[src/rtl/vin_adcscan_pkg.sv]
// Shared types and constants for the round-robin ADC scan sequencer.
package vin_adcscan_pkg;

    localparam int CH_HW_W = 5;

    typedef enum logic [1:0] {
        IDLE,
        ISSUE,
        WAIT
    } state_t;

    function automatic int clog2(input int value);
        int r;
        r = 0;
        for (int i = 0; i < 31; i++) begin
            if ((1 << i) < value) begin
                r = i + 1;
            end
        end
        return r;
    endfunction

endpackage

[src/rtl/vin_adcscan_if.sv]
// Avalon-ST command/response pair between the scan sequencer and the ADC core.
interface vin_adcscan_if
    import vin_adcscan_pkg::*;
#(
    parameter int DATA_W = 12
);
    logic                cmd_valid;
    logic [CH_HW_W-1:0]  cmd_channel;
    logic                cmd_sop;
    logic                cmd_eop;
    logic                cmd_ready;
    logic                rsp_valid;
    logic [CH_HW_W-1:0]  rsp_channel;
    logic [DATA_W-1:0]   rsp_data;

    modport master (
        output cmd_valid, cmd_channel, cmd_sop, cmd_eop,
        input  cmd_ready, rsp_valid, rsp_channel, rsp_data
    );

    modport slave (
        input  cmd_valid, cmd_channel, cmd_sop, cmd_eop,
        output cmd_ready, rsp_valid, rsp_channel, rsp_data
    );
endinterface

[src/rtl/vin_adcscan_acc.sv]
// Oversampling accumulator: sums 2**AVG_LOG2 samples, flags the completing add.
module vin_adcscan_acc #(
    parameter int DATA_W   = 12,
    parameter int AVG_LOG2 = 2,
    localparam int ACC_W   = DATA_W + AVG_LOG2
) (
    input  logic              clk,
    input  logic              rst,
    input  logic              clr,
    input  logic              add,
    input  logic [DATA_W-1:0] din,
    output logic [ACC_W-1:0]  sum,
    output logic              done
);
    localparam int CNT_W = (AVG_LOG2 > 0) ? AVG_LOG2 : 1;

    logic [ACC_W-1:0] acc_q, acc_d;
    logic [CNT_W-1:0] cnt_q, cnt_d;
    logic             last;

    assign last = (cnt_q == CNT_W'((1 << AVG_LOG2) - 1));
    assign sum  = acc_q + ACC_W'(din);
    assign done = add && last;

    always_comb begin
        acc_d = acc_q;
        cnt_d = cnt_q;
        // the completing add hands its sum to the caller and restarts the window
        if (clr || (add && last)) begin
            acc_d = '0;
            cnt_d = '0;
        end else if (add) begin
            acc_d = sum;
            cnt_d = cnt_q + CNT_W'(1);
        end
    end

    always_ff @(posedge clk) begin
        if (rst) begin
            acc_q <= '0;
            cnt_q <= '0;
        end else begin
            acc_q <= acc_d;
            cnt_q <= cnt_d;
        end
    end

endmodule

[src/rtl/vin_adcscan.sv]
// Round-robin ADC scan sequencer: one command in flight, per-channel oversampled results.
//   state | meaning
//   IDLE  | scanning stopped, results held
//   ISSUE | command for channel FIRST_CH+idx presented until accepted
//   WAIT  | command accepted, awaiting matching response or timeout
module vin_adcscan
    import vin_adcscan_pkg::*;
#(
    parameter int NUM_CH   = 8,
    parameter int FIRST_CH = 1,
    parameter int DATA_W   = 12,
    parameter int AVG_LOG2 = 2,
    parameter int OUT_W    = 16,
    parameter int TIMEOUT  = 1023
) (
    input  logic                    clk,
    input  logic                    rst,
    input  logic                    enable,
    input  logic                    err_clr,
    vin_adcscan_if.master           adc,
    output logic [NUM_CH*OUT_W-1:0] adc_flat,
    output logic [NUM_CH-1:0]       ch_strobe,
    output logic                    scan_done,
    output logic                    timeout_err
);
    localparam int IDX_W = (NUM_CH > 1) ? clog2(NUM_CH) : 1;
    localparam int TMO_W = (clog2(TIMEOUT + 1) > 0) ? clog2(TIMEOUT + 1) : 1;
    localparam int ACC_W = DATA_W + AVG_LOG2;

    if (NUM_CH < 1 || NUM_CH > 16 || AVG_LOG2 < 0 || AVG_LOG2 > 4 ||
        OUT_W < DATA_W + AVG_LOG2) begin : g_param_err
        $error("vin_adcscan: illegal parameter combination");
    end

    state_t             state_q, state_d;
    logic [IDX_W-1:0]   idx_q, idx_d;
    logic [TMO_W-1:0]   tmo_q, tmo_d;
    logic [OUT_W-1:0]   slot_q [NUM_CH];
    logic [OUT_W-1:0]   slot_d [NUM_CH];
    logic [NUM_CH-1:0]  strobe_q, strobe_d;
    logic               scan_done_q, scan_done_d;
    logic               err_q, err_d;

    logic               acc_add, acc_clr, acc_done;
    logic [ACC_W-1:0]   acc_sum;
    logic [CH_HW_W-1:0] ch_hw;
    logic               rsp_match;
    logic               cmd_valid;

    assign ch_hw     = CH_HW_W'(FIRST_CH) + CH_HW_W'(idx_q);
    // stale responses from a dropped or reset command fail this compare
    assign rsp_match = adc.rsp_valid && (adc.rsp_channel == ch_hw);

    vin_adcscan_acc #(
        .DATA_W   (DATA_W),
        .AVG_LOG2 (AVG_LOG2)
    ) u_acc (
        .clk  (clk),
        .rst  (rst),
        .clr  (acc_clr),
        .add  (acc_add),
        .din  (adc.rsp_data),
        .sum  (acc_sum),
        .done (acc_done)
    );

    always_comb begin
        state_d     = state_q;
        idx_d       = idx_q;
        tmo_d       = tmo_q;
        slot_d      = slot_q;
        strobe_d    = '0;
        scan_done_d = 1'b0;
        err_d       = err_q && !err_clr;
        acc_add     = 1'b0;
        acc_clr     = 1'b0;
        cmd_valid   = 1'b0;

        case (state_q)
            IDLE: begin
                if (enable) state_d = ISSUE;
            end
            ISSUE: begin
                cmd_valid = 1'b1;
                if (adc.cmd_ready) begin
                    state_d = WAIT;
                    tmo_d   = '0;
                end
            end
            WAIT: begin
                tmo_d = tmo_q + TMO_W'(1);
                if (rsp_match) begin
                    acc_add = 1'b1;
                    if (acc_done) begin
                        for (int i = 0; i < NUM_CH; i++) begin
                            if (IDX_W'(i) == idx_q) begin
                                slot_d[i]   = OUT_W'(acc_sum);
                                strobe_d[i] = 1'b1;
                            end
                        end
                        if (idx_q == IDX_W'(NUM_CH - 1)) begin
                            idx_d       = '0;
                            scan_done_d = 1'b1;
                        end else begin
                            idx_d = idx_q + IDX_W'(1);
                        end
                    end
                    state_d = enable ? ISSUE : IDLE;
                end else if (tmo_q == TMO_W'(TIMEOUT)) begin
                    err_d   = 1'b1;
                    acc_clr = 1'b1;
                    state_d = enable ? ISSUE : IDLE;
                end
            end
            default: state_d = IDLE;
        endcase
    end

    always_ff @(posedge clk) begin
        if (rst) begin
            state_q     <= IDLE;
            idx_q       <= '0;
            tmo_q       <= '0;
            strobe_q    <= '0;
            scan_done_q <= 1'b0;
            err_q       <= 1'b0;
            for (int i = 0; i < NUM_CH; i++) slot_q[i] <= '0;
        end else begin
            state_q     <= state_d;
            idx_q       <= idx_d;
            tmo_q       <= tmo_d;
            strobe_q    <= strobe_d;
            scan_done_q <= scan_done_d;
            err_q       <= err_d;
            slot_q      <= slot_d;
        end
    end

    assign adc.cmd_valid   = cmd_valid;
    assign adc.cmd_channel = cmd_valid ? ch_hw : '0;
    assign adc.cmd_sop     = cmd_valid;
    assign adc.cmd_eop     = cmd_valid;

    for (genvar g = 0; g < NUM_CH; g++) begin : g_flat
        assign adc_flat[g*OUT_W +: OUT_W] = slot_q[g];
    end

    assign ch_strobe   = strobe_q;
    assign scan_done   = scan_done_q;
    assign timeout_err = err_q;

endmodule

[src/flat_wrapper.sv]
// flat-port wrapper written by rule: the top's interface ports become plain ports
module vin_adcscan_flat import vin_adcscan_pkg::*;
#(
    parameter int NUM_CH   = 8,
    parameter int FIRST_CH = 1,
    parameter int DATA_W   = 12,
    parameter int AVG_LOG2 = 2,
    parameter int OUT_W    = 16,
    parameter int TIMEOUT  = 1023
)
  (clk, rst, enable, err_clr, adc_flat, ch_strobe, scan_done, timeout_err, adc_cmd_valid, adc_cmd_channel, adc_cmd_sop, adc_cmd_eop, adc_cmd_ready, adc_rsp_valid, adc_rsp_channel, adc_rsp_data);
  vin_adcscan_if #(.DATA_W(DATA_W)) adc_i ();
  input  logic clk;
  input  logic rst;
  input  logic enable;
  input  logic err_clr;
  output logic [NUM_CH*OUT_W-1:0] adc_flat;
  output logic [NUM_CH-1:0] ch_strobe;
  output logic scan_done;
  output logic timeout_err;
  output wire logic [$bits(adc_i.cmd_valid)-1:0] adc_cmd_valid;
  output wire logic [$bits(adc_i.cmd_channel)-1:0] adc_cmd_channel;
  output wire logic [$bits(adc_i.cmd_sop)-1:0] adc_cmd_sop;
  output wire logic [$bits(adc_i.cmd_eop)-1:0] adc_cmd_eop;
  input wire logic [$bits(adc_i.cmd_ready)-1:0] adc_cmd_ready;
  input wire logic [$bits(adc_i.rsp_valid)-1:0] adc_rsp_valid;
  input wire logic [$bits(adc_i.rsp_channel)-1:0] adc_rsp_channel;
  input wire logic [$bits(adc_i.rsp_data)-1:0] adc_rsp_data;
  assign adc_cmd_valid = adc_i.cmd_valid;
  assign adc_cmd_channel = adc_i.cmd_channel;
  assign adc_cmd_sop = adc_i.cmd_sop;
  assign adc_cmd_eop = adc_i.cmd_eop;
  assign adc_i.cmd_ready = adc_cmd_ready;
  assign adc_i.rsp_valid = adc_rsp_valid;
  assign adc_i.rsp_channel = adc_rsp_channel;
  assign adc_i.rsp_data = adc_rsp_data;
  vin_adcscan #(.NUM_CH(NUM_CH), .FIRST_CH(FIRST_CH), .DATA_W(DATA_W), .AVG_LOG2(AVG_LOG2), .OUT_W(OUT_W), .TIMEOUT(TIMEOUT)) u_core (.clk(clk), .rst(rst), .enable(enable), .err_clr(err_clr), .adc(adc_i), .adc_flat(adc_flat), .ch_strobe(ch_strobe), .scan_done(scan_done), .timeout_err(timeout_err));
endmodule
[config.mk]
export PLATFORM = asap7
export DESIGN_NAME = vin_adcscan_flat
export DESIGN_NICKNAME = d
export VERILOG_FILES = /design/src/rtl/vin_adcscan_pkg.sv /design/src/rtl/vin_adcscan_if.sv /design/src/rtl/vin_adcscan_acc.sv /design/src/rtl/vin_adcscan.sv /design/src/flat_wrapper.sv
export SDC_FILE = /design/constraint.sdc
export NUM_CORES = 1
export LEC_CHECK = 0
export BUFFER_PORTS_ARGS = -buffer_cell BUFx2_ASAP7_75t_R
export CORE_MARGIN = 1
export CORE_UTILIZATION = 25
export CORNER = BC
export DETAILED_ROUTE_END_ITERATION = 10
export PLACE_DENSITY = 0.53
export SYNTH_ARGS = -nofsm -noshare
export SYNTH_HDL_FRONTEND = slang
export SYNTH_HIERARCHICAL = 1
export SYNTH_MINIMUM_KEEP_SIZE = 0
export SYNTH_SLANG_ARGS = --single-unit
[constraint.sdc]
# times in ps, capacitances in fF
create_clock -name clk -period 420 [get_ports clk]
set_input_delay 42 -clock clk [delete_from_list [all_inputs] [get_ports clk]]
set_output_delay 42 -clock clk [all_outputs]
set_load 5 [all_outputs]
### After elaboration in Yosys (flattened, before gate mapping)

Index checks and enable logic that the tools add are counted.

| operators by class | value |
|---|---|
| bitwise logic cells | 3 |
| add/subtract/negate cells | 5 |
| muxes and demuxes | 28 |
| equality and inequality tests | 16 |
| reduce and logical (&&, ||, !) cells | 21 |

Operators by type and width:

| operator | number |
|---|---|
| 4-bit AND reduction | 8 |
| 10-bit one-hot mux with 2 select lines | 1 |
| 1-bit two-way mux | 19 |
| 14-bit by 12-bit adder with 14-bit output | 1 |
| 3-bit equality test, first input constant | 4 |
| 10-bit by 1-bit adder with 10-bit output, second input constant | 1 |
| 10-bit equality test, second input constant | 1 |
| 10-bit two-way mux | 1 |
| 2-bit two-way mux | 4 |
| 2-bit by 3-bit equality test with 1-bit output, first input constant | 2 |
| 2-bit one-hot mux with 3 select lines | 1 |
| 3-bit AND reduction | 2 |
| 5-bit equality test | 1 |
| 5-bit two-way mux | 1 |
| 1-bit by 3-bit adder with 4-bit output, first input constant | 1 |
| 2-bit equality test, second input constant | 2 |
| 2-bit != test, second input constant | 2 |
| 4-bit OR reduction | 1 |
| 3-bit by 1-bit adder with 3-bit output, second input constant | 1 |
| 1-bit by 3-bit equality test with 1-bit output, first input constant | 1 |
| 3-bit equality test, second input constant | 1 |
| 1-bit logical AND | 3 |
| 3-bit zero test | 1 |
| 3-bit two-way mux | 1 |
| 10 further kinds | 12 |

| storage, ports and cells | value |
|---|---|
| word-level logic and storage cells | 89 |
| output and inout bits | 146 |
| register bits | 153 |
| bits of input ports | 23 |

### Depth between registers and ports, before layout

Gate-level depths: netlist of the first run.

| depth | value |
|---|---|
| depth after elaboration | 8 |
| depth in mapped cells | 16 |
| depth with buffers taken out | 12 |

### By module

Netlist of the first run, hierarchy kept.

Modules (own cells, without submodules):

| module | area each (um^2) | instances | cells each |
|---|---|---|---|
| vin_adcscan | 98.648 | 1 | 741 |
| vin_adcscan_acc | 21.316 | 1 | 174 |

### Least setup slack after synthesis of the first run

Ideal clock, no wire load.

| timing | value |
|---|---|
| path kind | flip-flop to flip-flop |
| start point | reg u_core.idx_q[0] |
| end point | reg u_core.slot_q, in the netlist u_core/adc_flat[67] |
| path buffers | 4 |
| data required time | 406.8 ps |
| stages on the path, launching flop included | 16 |
| path slack | 51.1 ps |
| clock period less this slack | 368.9 ps |
| data arrival time | 355.7 ps |
| path through | DFFHQNx1 > OR3x2 > OR2x2 > OAI21x1 > BUFx3 > BUFx2 > AND2x2 > INVx2 > OR2x2 > NOR2x1 > BUFx2 > AND4x1 > INVx1 > OR3x1 > BUFx3 > AOI211x1 |

| between the ends | value |
|---|---|
| cells in the longest elaborated chain, start to end | 7 |
| elaborated cells on any way between the ends | 8 |

RTL lines:

| what | RTL line | source |
|---|---|---|
| start: declaration | vin_adcscan.sv:36 | `logic [IDX_W-1:0] idx_q, idx_d;` |
| start signal: assignment | vin_adcscan.sv:130 | `idx_q <= idx_d;` |
| 1-bit by 3-bit adder with 4-bit output | vin_adcscan.sv:50 | `assign ch_hw = CH_HW_W'(FIRST_CH) + CH_HW_W'(idx_q);` |
| 5-bit equality test | vin_adcscan.sv:52 | `assign rsp_match = adc.rsp_valid && (adc.rsp_channel == ch_hw);` |
| 1-bit logical AND | vin_adcscan.sv:52 |  |
| 1-bit two-way mux | vin_adcscan.sv:92 | `if (rsp_match) begin` |
| 1-bit two-way mux | vin_adcscan.sv:79 | `case (state_q)` |
| net u_core.acc_add | vin_adcscan.sv:44 | `logic acc_add, acc_clr, acc_done;` |
| 1-bit logical AND | vin_adcscan_acc.sv:23 | `assign done = add && last;` |
| net u_core.acc_done | vin_adcscan.sv:44 |  |
| 4-bit AND reduction (no source line) | n/a |  |
| end signal: assignment | vin_adcscan.sv:135 | `slot_q <= slot_d;` |
| end: declaration | vin_adcscan.sv:38 | `logic [OUT_W-1:0] slot_q [NUM_CH];` |

The timed path passes the listed nets, and every way through them passes these cells.
A chain may end at the register's enable or synchronous reset.

### Worst setup path in the final report of the first run

| timing | value |
|---|---|
| start point | reg u_core.idx_q[2] |
| end point | reg u_core.slot_q, in the netlist u_core/adc_flat[80] |

Same word-level chain as after synthesis.

==> results.cfg, run 1 <==
[run_status]
status = finished clean

[critical_path]
r2r_end = u_core/adc_flat[80]
critPathTopFamily = simple AND/OR/NAND/NOR gates
cp.required_ps = 464
crit_type = flop to flop
worstSetupPathDepth = 11
cp_max_fo = 15
rr_worst_depth = 11
start_kind = flop
timing.rr.start = u_core/idx_q[2]
startpoint = u_core/idx_q[2]
path_buf_inv = 2
cp_cell_sequence = XNOR2x1 > XOR2x2 > AND4x1 > AND2x2 > INVx2 > OR2x2 > NOR2x1 > AND4x1 > INVx1 > OR3x1 > AOI211x1
cp-endpoint = u_core/adc_flat[80]
cp_slowest_cell = OR3x1
regToRegSetupSlack_ps = 30
cp_common_cell = AND4x1
cp.arrival_ps = 434
critPathCaptureType = flop
cpPeakStageDelay_ps = 59

[pwr]
p_sw_share_pct = 21.4
p_seq_share_pct = 36.6
irDropWorstVdd_uv = 4450
power.leakage_uw = 0.0815
combPwrFrac_pct = 5.4
power.switching_uw = 321
p_per_area_nw_per_um2 = 10800
p_int_uw = 1180
finalPower_uw = 1500
clock_power_share_pct = 58.0

[placed_design]
place_hpwl_um = 2260
io_buffers = 151
place_congestion = 0.538
place_area_um2 = 129

[yosys]
synthAdderAreaFrac_pct = 0.498
yosysSeqAreaShare_pct = 36.9
async_flop_share_pct = 0
yosys.area_share.simple_pct = 22.0
synth.distinct_cells = 46
ys.flop_type = DFFHQNx1
syn_avg_cell_area_um2 = 0.131
synth_comb_area_leader = compound AO/OA/AOI/OAI gates
yosys.area_share.xor_xnor_pct = 3.95
synth_compound_area_share_pct = 23.2
synth_seq_cells = 152
ys_warn_count = 34
yosysTopAreaCellShare_pct = 36.9
netlist_area_um2 = 120
synth_top_area_cell = DFFHQNx1
synth_area_leaders = DFFHQNx1 37%, AOI211x1 15%, AND4x1 9.3%
synth_cells = 915

[floorplanning]
pin_count = 169
core_area_um2 = 472
initial_utilization_pct = 25.4
dieArea_um2 = 571
die_h_um = 23.9
die_w_um = 23.9
rows = 80

[sta]
slew_headroom_pct = 40.1
skew_ps = 6.68
worst_slew_pin_slew_ps = 192
setup-tns-final_ps = 0
grt_setup_unrepaired = no
hold_ws_ps = 4.10
setup_violations = 0
min_period_ps = 390
fin_crit_sh_pct = 92.8
maxSlewViolCount = 0
finalHoldViolCount = 0
max_freq_mhz = 2570

[clock_tree]
ctsHtreeMaxLevel = 4
cts_sinks = 152
cts.repair.resized = 0
cts.path.max_buffers = 2
cts_tree = done
cts_setup_buffers = 0
cts_buffers = 17
cts_hold_buf = 3
clk_pin_slew_ps = 11
clk_latency_ps = 61
cts_root_buf = BUFx8

[global_routing]
grt_pass1_vias = 7971
grt_pass1_wl_um = 4700
grt_max_degree = 119
overflow = 0
grt.total_usage_pct = 6.70

[detailed_routing]
drt-total-wl_um = 3230
viasPerCell = 7.30
drc_errors = 0
dr.pass1.iters = 4
drt-initial-drc-count = 193
vias = 8703
drtAntennaViolNets = 0
wl_per_cell_um = 2.71

[worst_hold_path]
min_path_type = input port to flop

[run]
cap_violations = 0

[cells_and_area]
register_area_um2 = 44.3
final_cell_mix = 173 x INVx1, 155 x BUFx2, 152 x DFFHQNx1
final_common_cell = INVx1
area_growth_syn_to_layout_pct = 15.3
multiInputGateArea_um2 = 59.6
diodes = 0
final_layout_size_suffix_gt1_share_pct = 27.2
final_area_um2 = 138
final_nets = 1043
fillers = 2169
[stage by stage]
stage          std cells  util (%)  worst slack, ps
2_1_floorplan        931         -             51.1
3_3_place_gp        1157      27.3             44.2
3_5_place_dp        1157      27.3             36.1
4_1_cts             1192      29.3             30.4
5_1_grt             1192      29.3             14.9
6_report            1192      29.3             30.3
[worst min-delay path: cells and delay by family]
kind | cells | cell delay (ps)
buf+inv | 2 | 19
simple gates | 1 | 13
[layout make-up]
class,instances,area share (%)
Clock buffer,29,6.37
Tap cell,160,3.37
Clock inverter,3,0.179
Inverter,175,5.56
Tie cell,17,0.538
Multi-Input combinational cell,493,43.1
Sequential cell,152,32.1
Timing Repair Buffer,163,8.78
[power groups by stage]
stage	logic, uW	clock network, uW	registers [uW]
2_1_floorplan	68.6	0	566
3_3_place_gp	79.8	0	566
3_5_place_dp	80.0	0	566
4_1_cts	80.8	876	550
5_1_grt	84.0	895	549
6_report	80.3	870	550
[per-layer routing]
layer  global-route usage, %  routed length, um  share of wire [%]
M4                      2.48                246                7.6
M2                      16.1               1390                 43
M5                      1.49                 98                3.0
M3                      12.7               1490                 46
M7                     0.168                  9               0.28
M6                         0                  0                  0
[how the worst min path moves through the flow]
stage | start | end | slack [ps] | cells past startpoint
3_5_place_dp | u_core/adc_flat[92] | u_core/adc_flat[92] | 40 | 1
2_1_floorplan | u_core/u_acc/cnt_q[1] | u_core/u_acc/cnt_q[1] | 39 | 1
5_1_grt | adc_rsp_channel[1] | u_core/ch_strobe[7] | 3 | 3
4_1_cts | adc_rsp_channel[1] | u_core/ch_strobe[7] | 0.09 | 3
3_3_place_gp | u_core/adc_flat[51] | u_core/adc_flat[51] | 40 | 1
6_report | adc_rsp_channel[1] | u_core/ch_strobe[7] | 4 | 3
[sequential cells by signal, summed over array words and instances, names as in the netlist]
signal	cells
u_core/idx_q	3
u_core/u_acc/cnt_q	2
u_core/adc_flat	112
u_core/u_acc/acc_q	14
u_core/timeout_err	1
u_core/state_q	2
u_core/ch_strobe	8
u_core/tmo_q	10
[logic make-up after synthesis]
| group | count (synthesis) |
|---|---|
| xor+xnor | 29 |
| other cells | 1 |
| compound gates | 194 |
| flops | 152 |
| fa+ha+maj | 4 |
| buf+inv | 269 |
| simple gates | 266 |
[synthesized netlist by cell type, drive strengths merged (2+ instances only)]
cell    instances
INV           175
DFFHQN        152
AND4          111
AOI211        101
BUF            94
NOR2           34
AO21           29
NAND2          24
AND3           23
OR3            22
XNOR2          22
AND5           17
OA211          17
AOI21          14
AND2           12
OAI21          12
OA21            9
OR2             9
OR5             7
XOR2            7
AO32            4
OR4             4
AO22            3
MAJ             3
NOR3            2
No activity file was read; power rests on OpenSTA's default activity.
==> inputs of run 2 (changes only) <==
--- a/config.mk
+++ b/config.mk
@@ -5,6 +5,7 @@
 export SDC_FILE = /design/constraint.sdc
 export NUM_CORES = 1
 export LEC_CHECK = 0
+export ABC_AREA = 1
 export BUFFER_PORTS_ARGS = -buffer_cell BUFx2_ASAP7_75t_R
 export CORE_MARGIN = 1
 export CORE_UTILIZATION = 25
==> results.cfg, run 2 <==
[run_status]
status = finished clean

[global_routing]
grt.total_usage_pct = 6.67
grt_max_degree = 83
grt_pass1_vias = 8463
grt_pass1_wl_um = 5130
overflow = 0

[placed_design]
dp_slack_ps = 40.4
place_area_um2 = 149
place_hpwl_um = 2520
place_congestion = 0.539
io_buffers = 151
place_inst = 1348

[cells_and_area]
fin_cells = 1381
fillers = 2502
postLayoutCoreUtil_pct = 28.8
final_nets = 1220
largest_reg_flops = 112
multiInputGateArea_um2 = 75.9
final_cell_mix = 196 x INVx1, 152 x DFFHQNx1, 151 x BUFx2
area_growth_syn_to_layout_pct = 13.5
register_area_um2 = 44.3
diodes = 0
final_layout_size_suffix_gt1_share_pct = 24.6
final_common_cell = INVx1
final_area_um2 = 157

[pwr]
p_per_area_nw_per_um2 = 9220
combPwrFrac_pct = 7.2
irDropWorstVdd_uv = 3660
p_seq_share_pct = 38.2
power.leakage_uw = 0.102
p_int_uw = 1090
p_sw_share_pct = 24.7
clock_power_share_pct = 54.5
power.switching_uw = 358

[critical_path]
critPathCaptureType = flop
r2r_end = u_core/adc_flat[43]
cp.arrival_ps = 436
rr_worst_depth = 14
timing.rr.start = u_core/idx_q[1]
cp.required_ps = 473
crit_type = flop to flop
cp_max_fo = 35
startpoint = u_core/idx_q[1]
start_kind = flop
regToRegSetupSlack_ps = 37

[clock_tree]
cts_hold_buf = 0
cts.repair.resized = 0
cts_root_buf = BUFx8
cts_sinks = 152
cts_buffers = 17
cts.path.max_buffers = 2
cts_setup_buffers = 0
ctsHtreeMaxLevel = 4
clk_pin_slew_ps = 11
clk_latency_ps = 65
cts_tree = done

[yosys]
ys_warn_count = 34
synth_area_leaders = DFFHQNx1 32%, NAND3x1 14%, AOI21x1 12%
yosysMostFrequentCell = INVx1
synth_top_area_cell = DFFHQNx1
netlist_area_um2 = 138
synth_seq_cells = 152
syn_avg_cell_area_um2 = 0.127
ys.flop_type = DFFHQNx1
synthTopCellsByCount = 196 x INVx1, 152 x DFFHQNx1, 139 x AOI21x1
yosysSeqAreaShare_pct = 32.0
async_flop_share_pct = 0
synth_cells = 1091
yosysTopAreaCellShare_pct = 32.0
synth.distinct_cells = 37

[detailed_routing]
dr.pass1.iters = 4
drt-total-wl_um = 3500
viasPerCell = 6.70
drtAntennaViolNets = 0
drc_errors = 0
wl_per_cell_um = 2.53
vias = 9246
drt-initial-drc-count = 133

[floorplanning]
core_area_um2 = 545
rows = 86
die_w_um = 25.5
initial_utilization_pct = 25.4
pin_count = 169
die_h_um = 25.5
dieArea_um2 = 651

[sta]
setup_violations = 0
finalWorstSetupSlack_ps = 36.9
grt_setup_unrepaired = no
setup-tns-final_ps = 0
maxSlewViolCount = 0
worst_slew_pin_slew_ps = 187
min_period_ps = 383
skew_ps = 8.80
slew_headroom_pct = 41.5
finalHoldViolCount = 0
fin_crit_sh_pct = 91.2
max_freq_mhz = 2610

[worst_hold_path]
hp-start = err_clr
hold_path_end = u_core/timeout_err
min_path_type = input port to flop
holdPathStages = 3

[run]
cap_violations = 0
-- run 2: cell types whose count changed after synthesis, moves of 16 or more --
| cell | before | now |
|---|---|---|
| NAND3x1 | 0 | 123 |
| OAI21x1 | 12 | 136 |
| AOI211x1 | 101 | 0 |
| AND4x1 | 109 | 0 |
| NOR2x1 | 34 | 50 |
| AOI21x1 | 14 | 139 |
| OR3x1 | 19 | 0 |
| INVx1 | 173 | 196 |
| NAND2x1 | 24 | 48 |
| AND5x1 | 16 | 0 |
-- run 2: cell families after synthesis --
logic type	after synthesis	share of synthesized area, %
buf+inv	314	13.2
flops	152	32.0
other cells	1	0.0316
compound gates	323	26.8
simple gates	273	24.7
xor+xnor	27	3.18
fa+ha+maj	1	0.148
-- run 2: power groups by stage --
| stage | Sequential, uW | Clock [uW] | Combinational (uW) |
|---|---|---|---|
| 3_3_place_gp | 570 | 0 | 106 |
| 3_5_place_dp | 570 | 0 | 106 |
| 6_report | 553 | 789 | 105 |
| 4_1_cts | 554 | 800 | 106 |
| 2_1_floorplan | 569 | 0 | 89.7 |
| 5_1_grt | 553 | 821 | 110 |
-- run 2: area by class of cell --
cell class | instances | area share, %
Clock buffer | 23 | 4.59
Clock inverter | 9 | 0.668
Inverter | 210 | 6.03
Multi-Input combinational cell | 624 | 48.3
Sequential cell | 152 | 28.2
Tap cell | 172 | 3.19
Tie cell | 17 | 0.473
Timing Repair Buffer | 174 | 8.52
-- run 2: critical path, stage by stage (launching register included) --
cell	delay (ps)
DFFHQNx1	65
XOR2x1	33
XOR2x2	29
INVx1	17
NAND3x2	23
NOR2x1	19
INVx4	18
NOR2x2	13
AND2x4	17
AND3x1	19
INVx1	14
NOR2x2	17
BUFx6f	28
NAND3x1	24
AOI21x1	9
-- run 2: worst max path at each step --
stage | end | slack (ps)
floorplan | u_core/adc_flat[100] | 87
global placement | u_core/adc_flat[123] | 46
detailed placement | u_core/adc_flat[3] | 40
CTS | u_core/idx_q[0] | 44
global route | u_core/adc_flat[39] | 17
finish | u_core/adc_flat[43] | 37
-- run 2: layer usage --
metal	GRT usage, %	vias up	wire length (um)
M4	2.94	109	254
M7	0	-	0
M3	12.0	384	1580
M6	0	0	0
M2	15.5	5115	1510
M5	2.31	0	154
M1	-	3638	-
-- run 2: per-stage QoR --
| stage | hold WS, ps | power, uW |
|---|---|---|
| detailed placement | 43.4 | 676 |
| finish | 2.76 | 1450 |
| CTS | 1.46 | 1460 |
| global placement | 43.2 | 676 |
| global route | 0.472 | 1480 |
| floorplan | 44.3 | 659 |
==> inputs of run 3 (changes only) <==
--- a/config.mk
+++ b/config.mk
@@ -8,10 +8,11 @@
 export ABC_AREA = 1
 export BUFFER_PORTS_ARGS = -buffer_cell BUFx2_ASAP7_75t_R
 export CORE_MARGIN = 1
-export CORE_UTILIZATION = 25
+export CORE_UTILIZATION = 45
 export CORNER = BC
 export DETAILED_ROUTE_END_ITERATION = 10
-export PLACE_DENSITY = 0.53
+export GPL_TIMING_DRIVEN = 0
+export PLACE_DENSITY = 0.76
 export SYNTH_ARGS = -nofsm -noshare
 export SYNTH_HDL_FRONTEND = slang
 export SYNTH_HIERARCHICAL = 1
==> results.cfg, run 3 (synthesis gave the netlist of run 2 again) <==
[detailed_routing]
wl_m4_um = 259
m2_length_um = 1190
dr.pass1.iters = 4
wl_per_cell_um = 2.12
dr_wl_m3_um = 1480
vias = 9554
drt-initial-drc-count = 185
viasPerCell = 6.73
drt-total-wl_um = 3000
drc_errors = 0
drtAntennaViolNets = 0

[critical_path]
cpPeakStageDelay_ps = 54
crit_type = flop to flop
rr_worst_depth = 17
cp_slowest_cell = DFFHQNx1
cp_cell_sequence = BUFx3 > OAI21x1 > INVx2 > OAI21x1 > NAND2x1 > NAND3x2 > NOR2x1 > BUFx6f > INVx4 > NOR2x2 > AND2x4 > AND3x1 > NAND3x1 > BUFx4f > BUFx3 > OAI21x1 > AOI21x1
cp_common_cell = OAI21x1
critPathTopFamily = buffers and inverters
regToRegSetupSlack_ps = 41
timing.rr.start = u_core/idx_q[0]
path_buf_inv = 6
r2r_end = u_core/adc_flat[124]
startpoint = u_core/idx_q[0]
cp.arrival_ps = 429
cp-endpoint = u_core/adc_flat[124]
worstSetupPathDepth = 17
start_kind = flop
cp.required_ps = 471
critPathCaptureType = flop
cp_max_fo = 10

[placed_design]
io_buffers = 150
place_hpwl_um = 2310
place_area_um2 = 154
place_congestion = 0.568

[floorplanning]
dieArea_um2 = 381
die_w_um = 19.5
pin_count = 169
initial_utilization_pct = 45.8
rows = 64
die_h_um = 19.5
core_area_um2 = 302

[clock_tree]
cts.repair.resized = 0
clk_pin_slew_ps = 15
clk_latency_ps = 64
cts_tree = done
cts.path.max_buffers = 2
cts_buffers = 17
cts_root_buf = BUFx4
ctsHtreeMaxLevel = 4
cts_sinks = 152

[sta]
setup-tns-final_ps = 0
skew_ps = 4.57
hold_ws_ps = 7.61
finalHoldViolCount = 0
maxSlewViolCount = 0
grt_setup_unrepaired = no
setup_violations = 0
slew_headroom_pct = 76.4
min_period_ps = 379
max_freq_mhz = 2640
worst_slew_pin_slew_ps = 75.5
fin_crit_sh_pct = 90.2

[cells_and_area]
final_nets = 1302
final_cell_mix = 228 x BUFx2, 196 x INVx1, 152 x DFFHQNx1
area_growth_syn_to_layout_pct = 17.1
largest_reg_flops = 112
postLayoutCoreUtil_pct = 53.6
final_area_um2 = 162
diodes = 0
final_layout_size_suffix_gt1_share_pct = 29.3
final_common_cell = BUFx2

[pwr]
irDropWorstVdd_uv = 3630
power.leakage_uw = 0.106
finalPower_uw = 1290
p_per_area_nw_per_um2 = 7990

[run]
cap_violations = 0

[global_routing]
grt_pass1_wl_um = 4640
grt.total_usage_pct = 9.61
overflow = 0
grt_max_degree = 18
grt_pass1_vias = 8836

[worst_hold_path]
min_path_type = input port to flop

[run_status]
status = finished clean
==> run 3: how the worst min path moves through the flow <==
stage | end | start | depth (start not counted)
CTS | u_core/timeout_err | err_clr | 4
finish | u_core/timeout_err | err_clr | 4
global route | u_core/timeout_err | err_clr | 4
floorplan | u_core/tmo_q[7] | u_core/tmo_q[7] | 2
global placement | u_core/adc_flat[108] | u_core/adc_flat[108] | 3
detailed placement | u_core/adc_flat[70] | u_core/adc_flat[70] | 3
==> run 3: power breakdown <==
part	switching, uW	internal, uW	leakage [uW]
Sequential	2.95	548	0.0251
Clock	280	351	0.00595
Combinational	76.8	35.1	0.0751
==> run 3: area by class of cell <==
| class | count | area (um2) |
|---|---|---|
| clock inverters | 12 | 3.43 |
| repair buffers | 152 | 11.1 |
| fillers | 1582 | 140 |
| inverters | 210 | 9.48 |
| plain buffers | 104 | 8.75 |
| clock buffers | 20 | 4.68 |
| flip-flops and latches | 152 | 44.3 |
| multi-input cells | 624 | 75.7 |
| tie cells | 17 | 0.744 |
| well taps | 128 | 3.73 |
==> run 3: per-layer routing <==
layer / vias up / GRT usage, %
M3: 496 / 19.6
M5: 2 / 1.82
M6: 0 / 0
M4: 100 / 2.95
M7: - / 0
M2: 5155 / 22.3
M1: 3801 / -
==> run 3: timing repair <==
| item | in CTS | in global routing |
|---|---|---|
| endpoints found under the setup margin | 0 | 0 |
| hold buffers | 2 | 0 |
| hold endpoints to repair | 2 | 0 |
| setup buffers | 0 | 0 |
==> run 3: tightest hold or removal path: stages <==
cell and delay, ps:
BUFx2 10, BUFx2 12, NOR2x1 5, OA21x2 15
==> run 3: metrics by stage <==
step | cells | setup WS (ps)
floorplan | 1107 | 86.7
global placement | 1385 | 48.5
detailed placement | 1385 | 47.9
CTS | 1419 | 44.5
global route | 1419 | 25.7
finish | 1419 | 41.1
